[config.mk]
export PLATFORM = ihp-sg13g2
export DESIGN_NAME = shift_pipe
export DESIGN_NICKNAME = d
export VERILOG_FILES = /design/src/rtl/shift_pipe.sv
export SDC_FILE = /design/constraint.sdc
export NUM_CORES = 1
export LEC_CHECK = 0
export BUFFER_PORTS_ARGS = -buffer_cell sg13g2_buf_4
export CORE_ASPECT_RATIO = 0.6
export CORE_MARGIN = 30
export CORE_UTILIZATION = 57
export CTS_BUF_LIST = sg13g2_buf_2
export DETAILED_ROUTE_END_ITERATION = 6
export GPL_TIMING_DRIVEN = 0
export PLACE_DENSITY_LB_ADDON = 0.3
export SKIP_LAST_GASP = 1
export SYNTH_ARGS = -nofsm -noshare
export SYNTH_HDL_FRONTEND = slang
export SYNTH_SLANG_ARGS = --single-unit
[constraint.sdc]
create_clock -name clk -period 1.69 [get_ports clk]
set_input_delay 0.0845 -clock clk [delete_from_list [all_inputs] [get_ports clk]]
set_output_delay 0.0845 -clock clk [all_outputs]
set_load 0.02 [all_outputs]
[src/rtl/shift_pipe.sv]
// Pipelined barrel shifter: SHL/SHR/SAR/ROL/ROR with a valid/ready handshake.
// Each stage applies its slice of the shift count; range and illegal-op fixups happen last.
module shift_pipe #(
  parameter int unsigned WIDTH  = 32,
  parameter int unsigned STAGES = 2,
  parameter int unsigned CW     = 8
) (
  input  logic             clk,
  input  logic             rst,
  input  logic             in_valid,
  output logic             in_ready,
  input  logic [2:0]       in_op,
  input  logic [WIDTH-1:0] in_a,
  input  logic [CW-1:0]    in_cnt,
  output logic             out_valid,
  input  logic             out_ready,
  output logic [WIDTH-1:0] out_res,
  output logic             out_zero,
  output logic             out_err
);

  localparam int unsigned LW  = $clog2(WIDTH);
  localparam int unsigned GRP = LW / STAGES;

  localparam logic [2:0] OP_SHL = 3'b000;
  localparam logic [2:0] OP_SHR = 3'b001;
  localparam logic [2:0] OP_SAR = 3'b010;
  localparam logic [2:0] OP_ROL = 3'b011;
  localparam logic [2:0] OP_ROR = 3'b100;

  // Count bits owned by stage k, left in place; the last stage takes the remainder.
  function automatic logic [LW-1:0] stage_amt(input int unsigned k, input logic [LW-1:0] c);
    int unsigned lo;
    int unsigned n;
    logic [LW-1:0] mask;
    lo   = k * GRP;
    n    = (k == STAGES - 1) ? LW - lo : GRP;
    mask = LW'((32'd1 << n) - 32'd1);
    return ((c >> lo) & mask) << lo;
  endfunction

  function automatic logic [WIDTH-1:0] apply_op(input logic [2:0] op, input logic [WIDTH-1:0] d,
                                                input logic sgn, input logic [LW-1:0] s);
    logic [WIDTH-1:0] fill;
    fill = sgn ? ~({WIDTH{1'b1}} >> s) : '0;
    case (op)
      OP_SHL:  return d << s;
      OP_SHR:  return d >> s;
      OP_SAR:  return (d >> s) | fill;
      OP_ROL:  return (d << s) | (d >> (WIDTH - 32'(s)));
      OP_ROR:  return (d >> s) | (d << (WIDTH - 32'(s)));
      default: return d;
    endcase
  endfunction

  // Index k holds the inputs of stage k: the ports for k = 0, slot k-1 otherwise.
  logic             w_v   [STAGES];
  logic [WIDTH-1:0] w_d   [STAGES];
  logic [2:0]       w_op  [STAGES];
  logic             w_sgn [STAGES];
  logic             w_rng [STAGES];
  logic [LW-1:0]    w_cnt [STAGES];
  logic [STAGES-1:0] w_slot_v;
  logic [STAGES-1:0] w_en;

  assign in_ready = !rst && w_en[0];
  assign w_v[0]   = in_valid && in_ready;
  assign w_d[0]   = in_a;
  assign w_op[0]  = in_op;
  assign w_sgn[0] = in_a[WIDTH-1];
  assign w_rng[0] = in_cnt >= CW'(WIDTH);
  assign w_cnt[0] = in_cnt[LW-1:0];

  // A slot may load unless it and every slot after it are full while the output is stalled.
  always_comb begin : p_enable
    logic full;
    full = 1'b1;
    w_en = '0;
    for (int k = STAGES - 1; k >= 0; k--) begin
      full    = full & w_slot_v[k];
      w_en[k] = out_ready | ~full;
    end
  end

  for (genvar k = 0; k < STAGES; k++) begin : g_stage
    logic [LW-1:0]    w_amt;
    logic [WIDTH-1:0] w_sh;

    assign w_amt = stage_amt(k, w_cnt[k]);
    assign w_sh  = apply_op(w_op[k], w_d[k], w_sgn[k], w_amt);

    if (k < STAGES - 1) begin : g_mid
      logic             r_v;
      logic [WIDTH-1:0] r_d;
      logic [2:0]       r_op;
      logic             r_sgn;
      logic             r_rng;
      logic [LW-1:0]    r_cnt;

      always_ff @(posedge clk) begin
        if (rst) begin
          r_v <= 1'b0;
        end else if (w_en[k]) begin
          r_v   <= w_v[k];
          r_d   <= w_sh;
          r_op  <= w_op[k];
          r_sgn <= w_sgn[k];
          r_rng <= w_rng[k];
          r_cnt <= w_cnt[k];
        end
      end

      assign w_slot_v[k] = r_v;
      assign w_v[k+1]    = r_v;
      assign w_d[k+1]    = r_d;
      assign w_op[k+1]   = r_op;
      assign w_sgn[k+1]  = r_sgn;
      assign w_rng[k+1]  = r_rng;
      assign w_cnt[k+1]  = r_cnt;
    end else begin : g_last
      logic             w_ill;
      logic [WIDTH-1:0] w_fin;
      logic             r_v;
      logic [WIDTH-1:0] r_res;
      logic             r_zero;
      logic             r_err;

      assign w_ill = w_op[k] > OP_ROR;

      // Out-of-range counts saturate; rotates ignore the range flag.
      always_comb begin
        w_fin = w_sh;
        if (w_ill) begin
          w_fin = '0;
        end else if (w_rng[k]) begin
          if (w_op[k] == OP_SHL || w_op[k] == OP_SHR) w_fin = '0;
          else if (w_op[k] == OP_SAR)                 w_fin = {WIDTH{w_sgn[k]}};
        end
      end

      always_ff @(posedge clk) begin
        if (rst) begin
          r_v    <= 1'b0;
          r_res  <= '0;
          r_zero <= 1'b0;
          r_err  <= 1'b0;
        end else if (w_en[k]) begin
          r_v    <= w_v[k];
          r_res  <= w_fin;
          r_zero <= (w_fin == '0);
          r_err  <= w_ill;
        end
      end

      assign w_slot_v[k] = r_v;
      assign out_valid   = r_v;
      assign out_res     = r_res;
      assign out_zero    = r_zero;
      assign out_err     = r_err;
    end
  end

endmodule

==> results.md, run 1 <==
- Initial antenna violation count: 0
- Crit path capture type: flip-flop
- Post-layout min period: 2.35 ns
- DR WL/cell: 40.8 um
- Io pins: 83
- Clk Latency, worst-skew pair: 0.39 ns
- Setup WS post-layout: -0.656 ns
- Tapcell count: 0
- Final Net Count: 1710
- Pin count of the biggest net entering global routing: 17
- Setup Skew: 0.0262 ns
- Synthesized flop and latch total: 76
- YS warnings: 1
- Endpoints failing hold: 0
- Hold/Removal Path Class: in2reg
- CTS tree: built
- Reg-to-Reg Start: g_stage[0].g_mid.r_cnt[3]
- Hold WS: 0.0311 ns
- Core Box Area: 27600 um2
- Max Root-Sink Buffers: 2
- Residual DRC: 2
- Number of vias per cell: 8.01
- Non-Filler Instances: 1665
- Syn avg cell area: 12.9 um2
- HP Start: in_a[8]
- Max-fanout violation count: 1
- RePlAce Congestion: 0.752
- CP max stage delay: 0.32 ns
- Final setup fails: 29
- Clock slew at the register clock pins of the worst setup and hold paths: 0.08 ns
- Setup total negative slack: -4.21 ns
- Pleak: 575 nW
- Startpoint type of the worst setup path: flip-flop
- CTS root buf: buf_2
- # Max-Cap Violations: 0
- Antenna-violating nets left: 0
- H-tree depth: 4
- Area Growth Syn to Fin: 38.9%
- Fillers: 1032
- Worst Path Arrival: 2.59 ns
- PwrDens: 332 nW/um2
- Cells after synthesis: 1234
- Rel. slew slack: 82.6%
- RSZ-0062 raised after global routing: yes
- Placed cells: 1489
- PortBufs: 75
- Die ar.: 52200 um2
- Dpl cell area: 18300 um2
- CTS Sinks: 76
- Worst path cell trace: buf_8 > buf_16 > inv_4 > buf_1 > buf_2 > nand2_1 > nand3_1 > a221oi_1 > a21oi_2 > nor4_2 > nand3_1 > or4_1 > o21ai_1
- Final Cell Area: 22100 um2
- WL final: 68000 um
- Die height: 189 um
- Area of the multi-input gates: 11000 um2
- Dpl hpwl: 46200 um
- Register Area: 3730 um2
- Detailed Route Iter0 Violations: 2141
- Initial Utilization: 57.5%
- Fmax: 426 MHz
- Layout cell share with drive strength beyond 1: 19.6%
- Drt first pass iters: 7
- CP Class: reg2reg
- Slew Viols, Final: 0
- N_diodes: 0
- CTS buffer count: 17
- Fin crit share: 139%
- Peak supply drop: 8120 uV
- Power Total: 7.33 mW
- Die Wd: 276 um
- Yosys cell types: 37
- CP max stage cell: a221oi_1
- Failing checks: DRC, fanout limit, setup timing
- Post-place setup slack: -1.36 ns
- Via count: 13.3k
- Worst-path fanout max: 8
- Global-route wire length before repair: 88100 um
- Core Util, Final: 79.8%
- Gr usage total: 14.9%
- Worst EP required: 1.93 ns
- Post-Syn Area: 15900 um2
- Post-synthesis sequential area ratio: 23.4%
- # rows: 34
- Gr ovfl total: 0
- Outcome: complete, but fails checks
- Worst Setup SP: g_stage[0].g_mid.r_cnt[3]
- Vias in the first global route: 11.7k
- Most used cell, CP: nand3_1
- Worst Tran Pin Value: 0.437 ns
-- per-layer routing --
layer	track usage, %	wire [um]
Metal4	2.08	10600
Metal5	3.50	6020
Metal2	29.2	24000
Metal3	24.9	27300
-- logic make-up after synthesis --
kind of cell	count (synthesis)	synth area share (%)
other cells	1	0.0457
compound gates	398	24.9
flops	76	23.4
xor+xnor	5	0.457
mux	113	15.2
simple gates	472	26.4
buf+inv	169	9.54
-- Yosys cell counts (all sizes together) --
| master | number | share of area [%] |
|---|---|---|
| o21ai | 164 | 9.4 |
| buf | 150 | 8.9 |
| nand2 | 133 | 6.1 |
| a21oi | 111 | 6.4 |
| mux2 | 95 | 11 |
| a22oi | 79 | 5.4 |
| dfrbpq | 76 | 23 |
| nand3 | 57 | 3.3 |
| nor2 | 56 | 2.6 |
| nor2b | 48 | 2.7 |
| and2 | 47 | 2.7 |
| nand3b | 30 | 2.4 |
| nor3 | 30 | 1.8 |
| nand2b | 24 | 1.4 |
| a221oi | 23 | 2.1 |
| a21o | 21 | 1.7 |
| inv | 19 | 0.66 |
| mux4 | 18 | 4.3 |
| or2 | 15 | 0.86 |
| nand4 | 13 | 0.89 |
| and3 | 6 | 0.48 |
| nor4 | 4 | 0.41 |
| and4 | 3 | 0.27 |
| or3 | 3 | 0.24 |
| or4 | 3 | 0.27 |
| xor2 | 3 | 0.27 |
| xnor2 | 2 | 0.18 |
| tiehi | 1 | 0.046 |
-- final timing paths --
path                                           endpoint  slack, ns  cells after the start
worst max-delay path                           out_zero      -0.66                     13
worst min-delay path            g_stage[0].g_mid.r_d[8]       0.03                      3
worst max register to register                 out_zero      -0.66                     13
worst min register to register              out_res[27]       0.31                      2
-- registers in the layout (all words and copies together) (netlist names) --
register	cells
g_stage.g_mid.r_d	32
out_res	32
g_stage.g_mid.r_cnt	3
g_stage.g_mid.r_op	3
g_stage.g_mid.r_rng	1
g_stage.g_mid.r_sgn	1
g_stage.g_mid.r_v	1
out_err	1
out_valid	1
out_zero	1
-- critical path: cells and delay by family, from the launching register on --
family	cells	cell delay, ns
simple gates	5	0.86
compound gates	3	0.58
buf+inv	5	0.54
flops	1	0.22
-- cells in the final DEF, fill, tap and decap left out, types with 4 or more instances in the layout --
cell type | netlist | layout
and3_1 | 6 | 6
nor3_1 | 28 | 16
nand3b_1 | 30 | 30
a21o_1 | 21 | 21
buf_8 | 10 | 44
mux2_1 | 95 | 94
nor3_2 | 2 | 14
a221oi_1 | 23 | 23
buf_2 | 27 | 57
tiehi | 1 | 76
nand2_1 | 131 | 125
a22oi_1 | 79 | 79
o21ai_1 | 164 | 164
nand4_1 | 13 | 13
buf_4 | 15 | 108
nand2b_1 | 24 | 24
and2_1 | 47 | 45
nor2b_1 | 48 | 46
nor2_1 | 53 | 39
buf_16 | 0 | 28
nand2_2 | 2 | 8
dfrbpq_1 | 76 | 72
a21oi_1 | 110 | 80
mux4_1 | 18 | 18
nand3_1 | 57 | 57
inv_1 | 18 | 17
buf_1 | 98 | 229
dlygate4sd3_1 | 0 | 36
dfrbpq_2 | 0 | 4
nor2_2 | 3 | 17
a21oi_2 | 1 | 31
or2_1 | 15 | 13
-- power by group --
| group | internal (mW) | switching, mW |
|---|---|---|
| Combinational | 1.74 | 2.18 |
| Clock | 0.205 | 0.492 |
| Sequential | 2.64 | 0.0810 |
| Total | 4.58 | 2.75 |
-- cell type report --
| cell class | instances | share of cell area, % |
|---|---|---|
| plain buffers | 142 | 8.30 |
| clock buffers | 17 | 0.699 |
| clock inverters | 4 | 0.0987 |
| inverters | 19 | 0.567 |
| multi-input cells | 988 | 49.8 |
| flip-flops and latches | 76 | 16.9 |
| tie cells | 76 | 2.50 |
| repair buffers | 343 | 21.1 |
-- timing repair --
item | 4_1_cts | 5_1_grt
gates resized for setup | 215 | 91
setup endpoints to repair | 35 | 33
pin swaps | 53 | 64
setup buffers | 72 | 62
endpoints found under the hold margin | 31 | 6
hold buffers | 30 | 6
(Power assumes the default switching activity.)
==> run 2: changes to the inputs <==
--- a/config.mk
+++ b/config.mk
@@ -13,6 +13,7 @@
 export DETAILED_ROUTE_END_ITERATION = 6
 export GPL_TIMING_DRIVEN = 0
 export PLACE_DENSITY_LB_ADDON = 0.3
+export RECOVER_POWER = 100
 export SKIP_LAST_GASP = 1
 export SYNTH_ARGS = -nofsm -noshare
 export SYNTH_HDL_FRONTEND = slang
==> results.md, run 2 (synthesis results as in run 1) <==
- HP Start: in_a[8]
- Detailed Route Iter0 Violations: 2115
- Switching Share: 37.6%
- Initial Utilization: 57.5%
- Final setup fails: 45
- Commonest non-fill, non-tap cells in the layout: buf_1 (268), o21ai_1 (164), nand2_1 (125), mux2_1 (94), a21oi_1 (81)
- Gr ovfl total: 0
- Endpoints failing hold: 0
- Setup WS post-layout: -0.672 ns
- Reg-to-Reg Start: g_stage[0].g_mid.r_cnt[3]
- RePlAce Congestion: 0.752
- PortBufs: 75
- Die height: 189 um
- Setup total negative slack: -6.66 ns
- Startpoint type of the worst setup path: flip-flop
- Gr usage total: 14.9%
- Most used cell, CP: nand3_1
- Antenna-violating nets left: 0
- Number of vias per cell: 8.06
- CTS root buf: buf_2
- Worst EP required: 1.94 ns
- Metal2 Wirelength: 23700 um
- Initial antenna violation count: 0
- Die ar.: 52200 um2
- Tapcell count: 0
- CP Class: reg2reg
- Clock slew at the register clock pins of the worst setup and hold paths: 0.08 ns
- Non-Filler Instances: 1665
- Post-layout min period: 2.36 ns
- Worst Tran Pin Value: 0.448 ns
- Worst Setup SP: g_stage[0].g_mid.r_cnt[3]
- Seq pwr share: 37.3%
- Max Root-Sink Buffers: 2
- Clock power share: 9.6%
- Outcome: complete, but fails checks
- Metal4 wire len: 10800 um
- DR WL/cell: 40.9 um
- Wire length on Metal3: 27700 um
- Layout cell share with drive strength beyond 1: 17.1%
- CTS tree: built
- Psw: 2.73 mW
- Rel. slew slack: 82.2%
- H-tree depth: 4
- Die Wd: 276 um
- CP max stage delay: 0.33 ns
- Slew Viols, Final: 0
- Area Growth Syn to Fin: 37.2%
- CP bufs+invs: 5
- Register Area: 3730 um2
- Peak supply drop: 8040 uV
- Setup Skew: 0.0315 ns
- Max-fanout violation count: 1
- PwrDens: 334 nW/um2
- WL final: 68100 um
- Comb power frac: 53.1%
- Drt first pass iters: 7
- Hold/Removal Path Class: in2reg
- RSZ-0062 raised after global routing: yes
- # Max-Cap Violations: 0
- Global-route wire length before repair: 88100 um
- Crit path capture type: flip-flop
- # rows: 34
- Dpl hpwl: 46200 um
- Worst path cell trace: buf_8 > buf_16 > inv_4 > buf_1 > buf_2 > nand2_1 > nand3_1 > a221oi_1 > a21oi_2 > nor4_2 > nand3_1 > or4_1 > o21ai_1
- CTS buffer count: 17
- Commonest non-fill, non-tap cell in the layout: buf_1
- Clk Latency, worst-skew pair: 0.40 ns
- Fmax: 423 MHz
- Vias in the first global route: 11.7k
- Worst path top cell family by delay: simple AND/OR/NAND/NOR gates
- N_diodes: 0
- Worst-path fanout max: 8
- Via count: 13.4k
- Area of the multi-input gates: 11000 um2
- CP max stage cell: a221oi_1
- Pin count of the biggest net entering global routing: 17
- Core Box Area: 27600 um2
- CTS Sinks: 76
- Fillers: 1052
- Residual DRC: 22
- Internal: 4.54 mW
- Worst Path Arrival: 2.61 ns
- Fin crit share: 140%
- Final Net Count: 1710
- Placed cells: 1489
- Pleak: 584 nW
- Failing checks: DRC, fanout limit, setup timing
- Io pins: 83
-- run 2: cell count changes in the layout (fill, tap and decap cells not counted) --
cell and delta:
buf_2 -3, dlygate4sd2_1 +1, inv_1 +1, a21oi_2 -1
inv_2 -1, buf_4 -37, buf_1 +39, a21oi_1 +1
-- run 2: worst min-delay path: stages --
cell and delay [ns]:
buf_4 0.06, a22oi_1 0.14, o21ai_1 0.10
-- run 2: power groups by stage --
stage	registers, mW	logic [mW]	clock network, mW
floorplan	2.77	1.85	0
global placement	2.75	2.66	0
detailed placement	2.75	2.83	0
CTS	2.71	3.33	0.662
global route	2.72	3.94	0.749
finish	2.71	3.86	0.697
-- run 2: path summary, 6_finish.rpt --
| kind | endpoint | cells past startpoint | slack (ns) |
|---|---|---|---|
| max | out_zero | 13 | -0.67 |
| min | g_stage[0].g_mid.r_d[8] | 3 | 0.03 |
| max reg2reg | out_zero | 13 | -0.67 |
| min reg2reg | out_res[27] | 2 | 0.30 |
-- run 2: what timing repair did --
action,in CTS,in global routing
hold buffers,30,6
pin swaps,53,64
setup buffers,72,62
resized for setup,215,91
endpoints found under the hold margin,31,6
setup endpoints to repair,35,33
-- run 2: layout make-up --
class	count	share of cell area, %
inverters	19	0.566
plain buffers	142	8.39
flip-flops and latches	76	17.1
multi-input cells	988	50.4
tie cells	76	2.53
clock buffers	17	0.708
clock inverters	4	0.0999
repair buffers	343	20.2
-- run 2: routing by layer --
| metal | global-route usage (%) | up-vias | part of all wire, % |
|---|---|---|---|
| Metal5 | 3.50 | - | 8.6 |
| Metal4 | 2.08 | 523 | 16 |
| Metal3 | 24.9 | 1872 | 41 |
| Metal2 | 29.2 | 5743 | 35 |
| Metal1 | - | 5290 | - |
-- run 2: metrics by stage --
stage / worst slack, ns / total power, mW / area, um2 / util [%] / hold WS, ns
finish: -0.672 / 7.27 / 21800 / 78.8 / 0.0252
global placement: -0.478 / 5.40 / 17500 / 63.4 / 0.244
floorplan: 0.0192 / 4.62 / 16400 / - / 0.179
global route: -0.690 / 7.41 / 21800 / 78.8 / 0.00175
detailed placement: -1.36 / 5.58 / 18300 / 66.2 / 0.248
CTS: -0.358 / 6.70 / 20900 / 75.6 / 0.00555
==> run 3: changes to the inputs <==
--- a/config.mk
+++ b/config.mk
@@ -8,11 +8,11 @@
 export BUFFER_PORTS_ARGS = -buffer_cell sg13g2_buf_4
 export CORE_ASPECT_RATIO = 0.6
 export CORE_MARGIN = 30
-export CORE_UTILIZATION = 57
+export CORE_UTILIZATION = 40
 export CTS_BUF_LIST = sg13g2_buf_2
 export DETAILED_ROUTE_END_ITERATION = 6
 export GPL_TIMING_DRIVEN = 0
-export PLACE_DENSITY_LB_ADDON = 0.3
+export PLACE_DENSITY = 0.62
 export RECOVER_POWER = 100
 export SKIP_LAST_GASP = 1
 export SYNTH_ARGS = -nofsm -noshare
==> results.md, run 3 (synthesis results as in run 1) <==
- Gr usage total: 11.4%
- Worst Setup SP: g_stage[0].g_mid.r_cnt[2]
- Internal: 4.53 mW
- Antenna-violating nets left: 0
- Residual DRC: 0
- Worst setup path end: out_zero
- # rows: 40
- Clk Latency, worst-skew pair: 0.40 ns
- Rel. slew slack: 85.1%
- Final setup fails: 23
- Core Box Area: 38800 um2
- CTS tree: built
- Layout cell share with drive strength beyond 1: 17.3%
- Pin count of the biggest net entering global routing: 17
- Final Cell Area: 21500 um2
- Max-fanout violation count: 1
- Die height: 214 um
- Initial Utilization: 40.9%
- Clock slew at the register clock pins of the worst setup and hold paths: 0.07 ns
- Worst Tran Pin Value: 0.373 ns
- CTS Sinks: 76
- Tapcell count: 0
- Initial antenna violation count: 0
- Seq pwr share: 38.1%
- Peak supply drop: 4670 uV
- Die ar.: 68000 um2
- Clock power share: 9.4%
- Failing checks: fanout limit, setup timing
- Power Total: 7.11 mW
- Setup Skew: 0.0327 ns
- WL final: 62000 um
- RR Endpoint: out_zero
- Via count: 11.7k
- Drt first pass iters: 5
- CP Class: reg2reg
- Psw: 2.58 mW
- Commonest non-fill, non-tap cell in the layout: buf_1
- Fmax: 471 MHz
- Dpl hpwl: 48200 um
- H-tree depth: 4
- Global-route wire length before repair: 87200 um
- Setup WS post-layout: -0.433 ns
- Number of vias per cell: 7.08
- Reg-to-Reg Start: g_stage[0].g_mid.r_cnt[2]
- Worst Path Arrival: 2.37 ns
- Hold WS: 0.0313 ns
- Comb power frac: 52.5%
- Commonest non-fill, non-tap cells in the layout: buf_1 (250), o21ai_1 (164), nand2_1 (124), mux2_1 (92), a21oi_1 (83)
- Hold/Removal Path Class: in2reg
- Endpoints failing hold: 0
- Fin crit share: 126%
- Worst-path fanout max: 7
- # Max-Cap Violations: 0
- RSZ-0062 raised after global routing: yes
- Startpoint type of the worst setup path: flip-flop
- Vias in the first global route: 11.3k
- DR WL/cell: 37.6 um
- Post-layout min period: 2.12 ns
- Dpl cell area: 18300 um2
- R2r worst-path depth: 14
- Worst EP required: 1.93 ns
- R2R setup slack: -0.43 ns
- Core Util, Final: 55.5%
- Io pins: 83
- PwrDens: 330 nW/um2
- N_diodes: 0
- CTS buffer count: 17
- Switching Share: 36.3%
- Pleak: 1240 nW
- Area Growth Syn to Fin: 35.6%
- Detailed Route Iter0 Violations: 1096
- PortBufs: 75
- Final Net Count: 1694
- Crit path capture type: flip-flop
- RePlAce Congestion: 0.665
- CTS root buf: buf_2
- Outcome: complete, but fails checks
- Die Wd: 317 um
- Max Root-Sink Buffers: 2
- Slew Viols, Final: 0
- Gr ovfl total: 0
[run 3: cell types whose count changed in the layout (fill, tap and decap cells not counted), moves of 3 or more]
cell	change
nor2_2	-4
buf_2	+4
buf_1	-18
nor2_1	+4
nor3_1	+5
nor3_2	-5
buf_16	-3
[run 3: timing repair]
| action | CTS | global route |
|---|---|---|
| setup endpoints to repair | 35 | 34 |
| hold endpoints to repair | 33 | 3 |
| gates resized for setup | 225 | 77 |
| hold buffers | 32 | 3 |
| setup buffers | 68 | 55 |
| pin swaps | 55 | 70 |
[run 3: power groups by stage]
stage                     sequential (mW)  clock, mW  combinational, mW
after CTS                            2.70      0.684               3.38
after global placement               2.75          0               2.75
after detailed placement             2.75          0               2.87
final                                2.71      0.669               3.73
after floorplan                      2.77          0               1.85
after global routing                 2.72      0.750               3.86
[run 3: worst min path at each step]
stage | from | end | cells past startpoint
global placement | in_cnt[3] | g_stage[0].g_mid.r_cnt[3] | 3
floorplan | in_valid | g_stage[0].g_mid.r_v | 2
global route | in_a[30] | g_stage[0].g_mid.r_d[30] | 3
CTS | in_a[13] | g_stage[0].g_mid.r_d[13] | 3
finish | in_op[2] | g_stage[0].g_mid.r_op[2] | 4
detailed placement | in_cnt[4] | g_stage[0].g_mid.r_cnt[4] | 3
[run 3: layout make-up]
class	count	area, um2
Buffer	144	1750
Clock buffer	17	154
Clock inverter	4	21.8
Fill cell	2201	17300
Inverter	19	125
Multi-Input combinational cell	988	10900
Sequential cell	76	3730
Tie cell	76	552
Timing Repair Buffer	325	4260
[run 3: metrics by stage]
step                      std cells  TNS, ns  setup slack [ns]
after floorplan                1309        0            0.0192
after global placement         1384    -2.66            -0.560
after detailed placement       1489   -32.74             -1.36
after CTS                      1603    -1.03            -0.381
after global routing           1649    -4.45            -0.484
final                          1649    -2.66            -0.433
[run 3: critical path, cell delays in order, from the launching register on]
cell      delay, ns
dfrbpq_2       0.22
buf_8          0.08
buf_16         0.07
buf_16         0.07
buf_16         0.07
buf_16         0.07
mux2_1         0.15
mux2_1         0.14
mux2_1         0.16
a21oi_2        0.09
a21oi_2        0.12
nor4_2         0.24
nand4_1        0.20
or4_1          0.22
o21ai_1        0.10
[run 3: metal layers]
layer	track usage (%)	vias up	routed length, um
Metal3	21.8	969	30400
Metal1	-	5258	-
Metal5	1.45	-	3690
Metal4	0.763	276	4850
Metal2	21.4	5175	23000
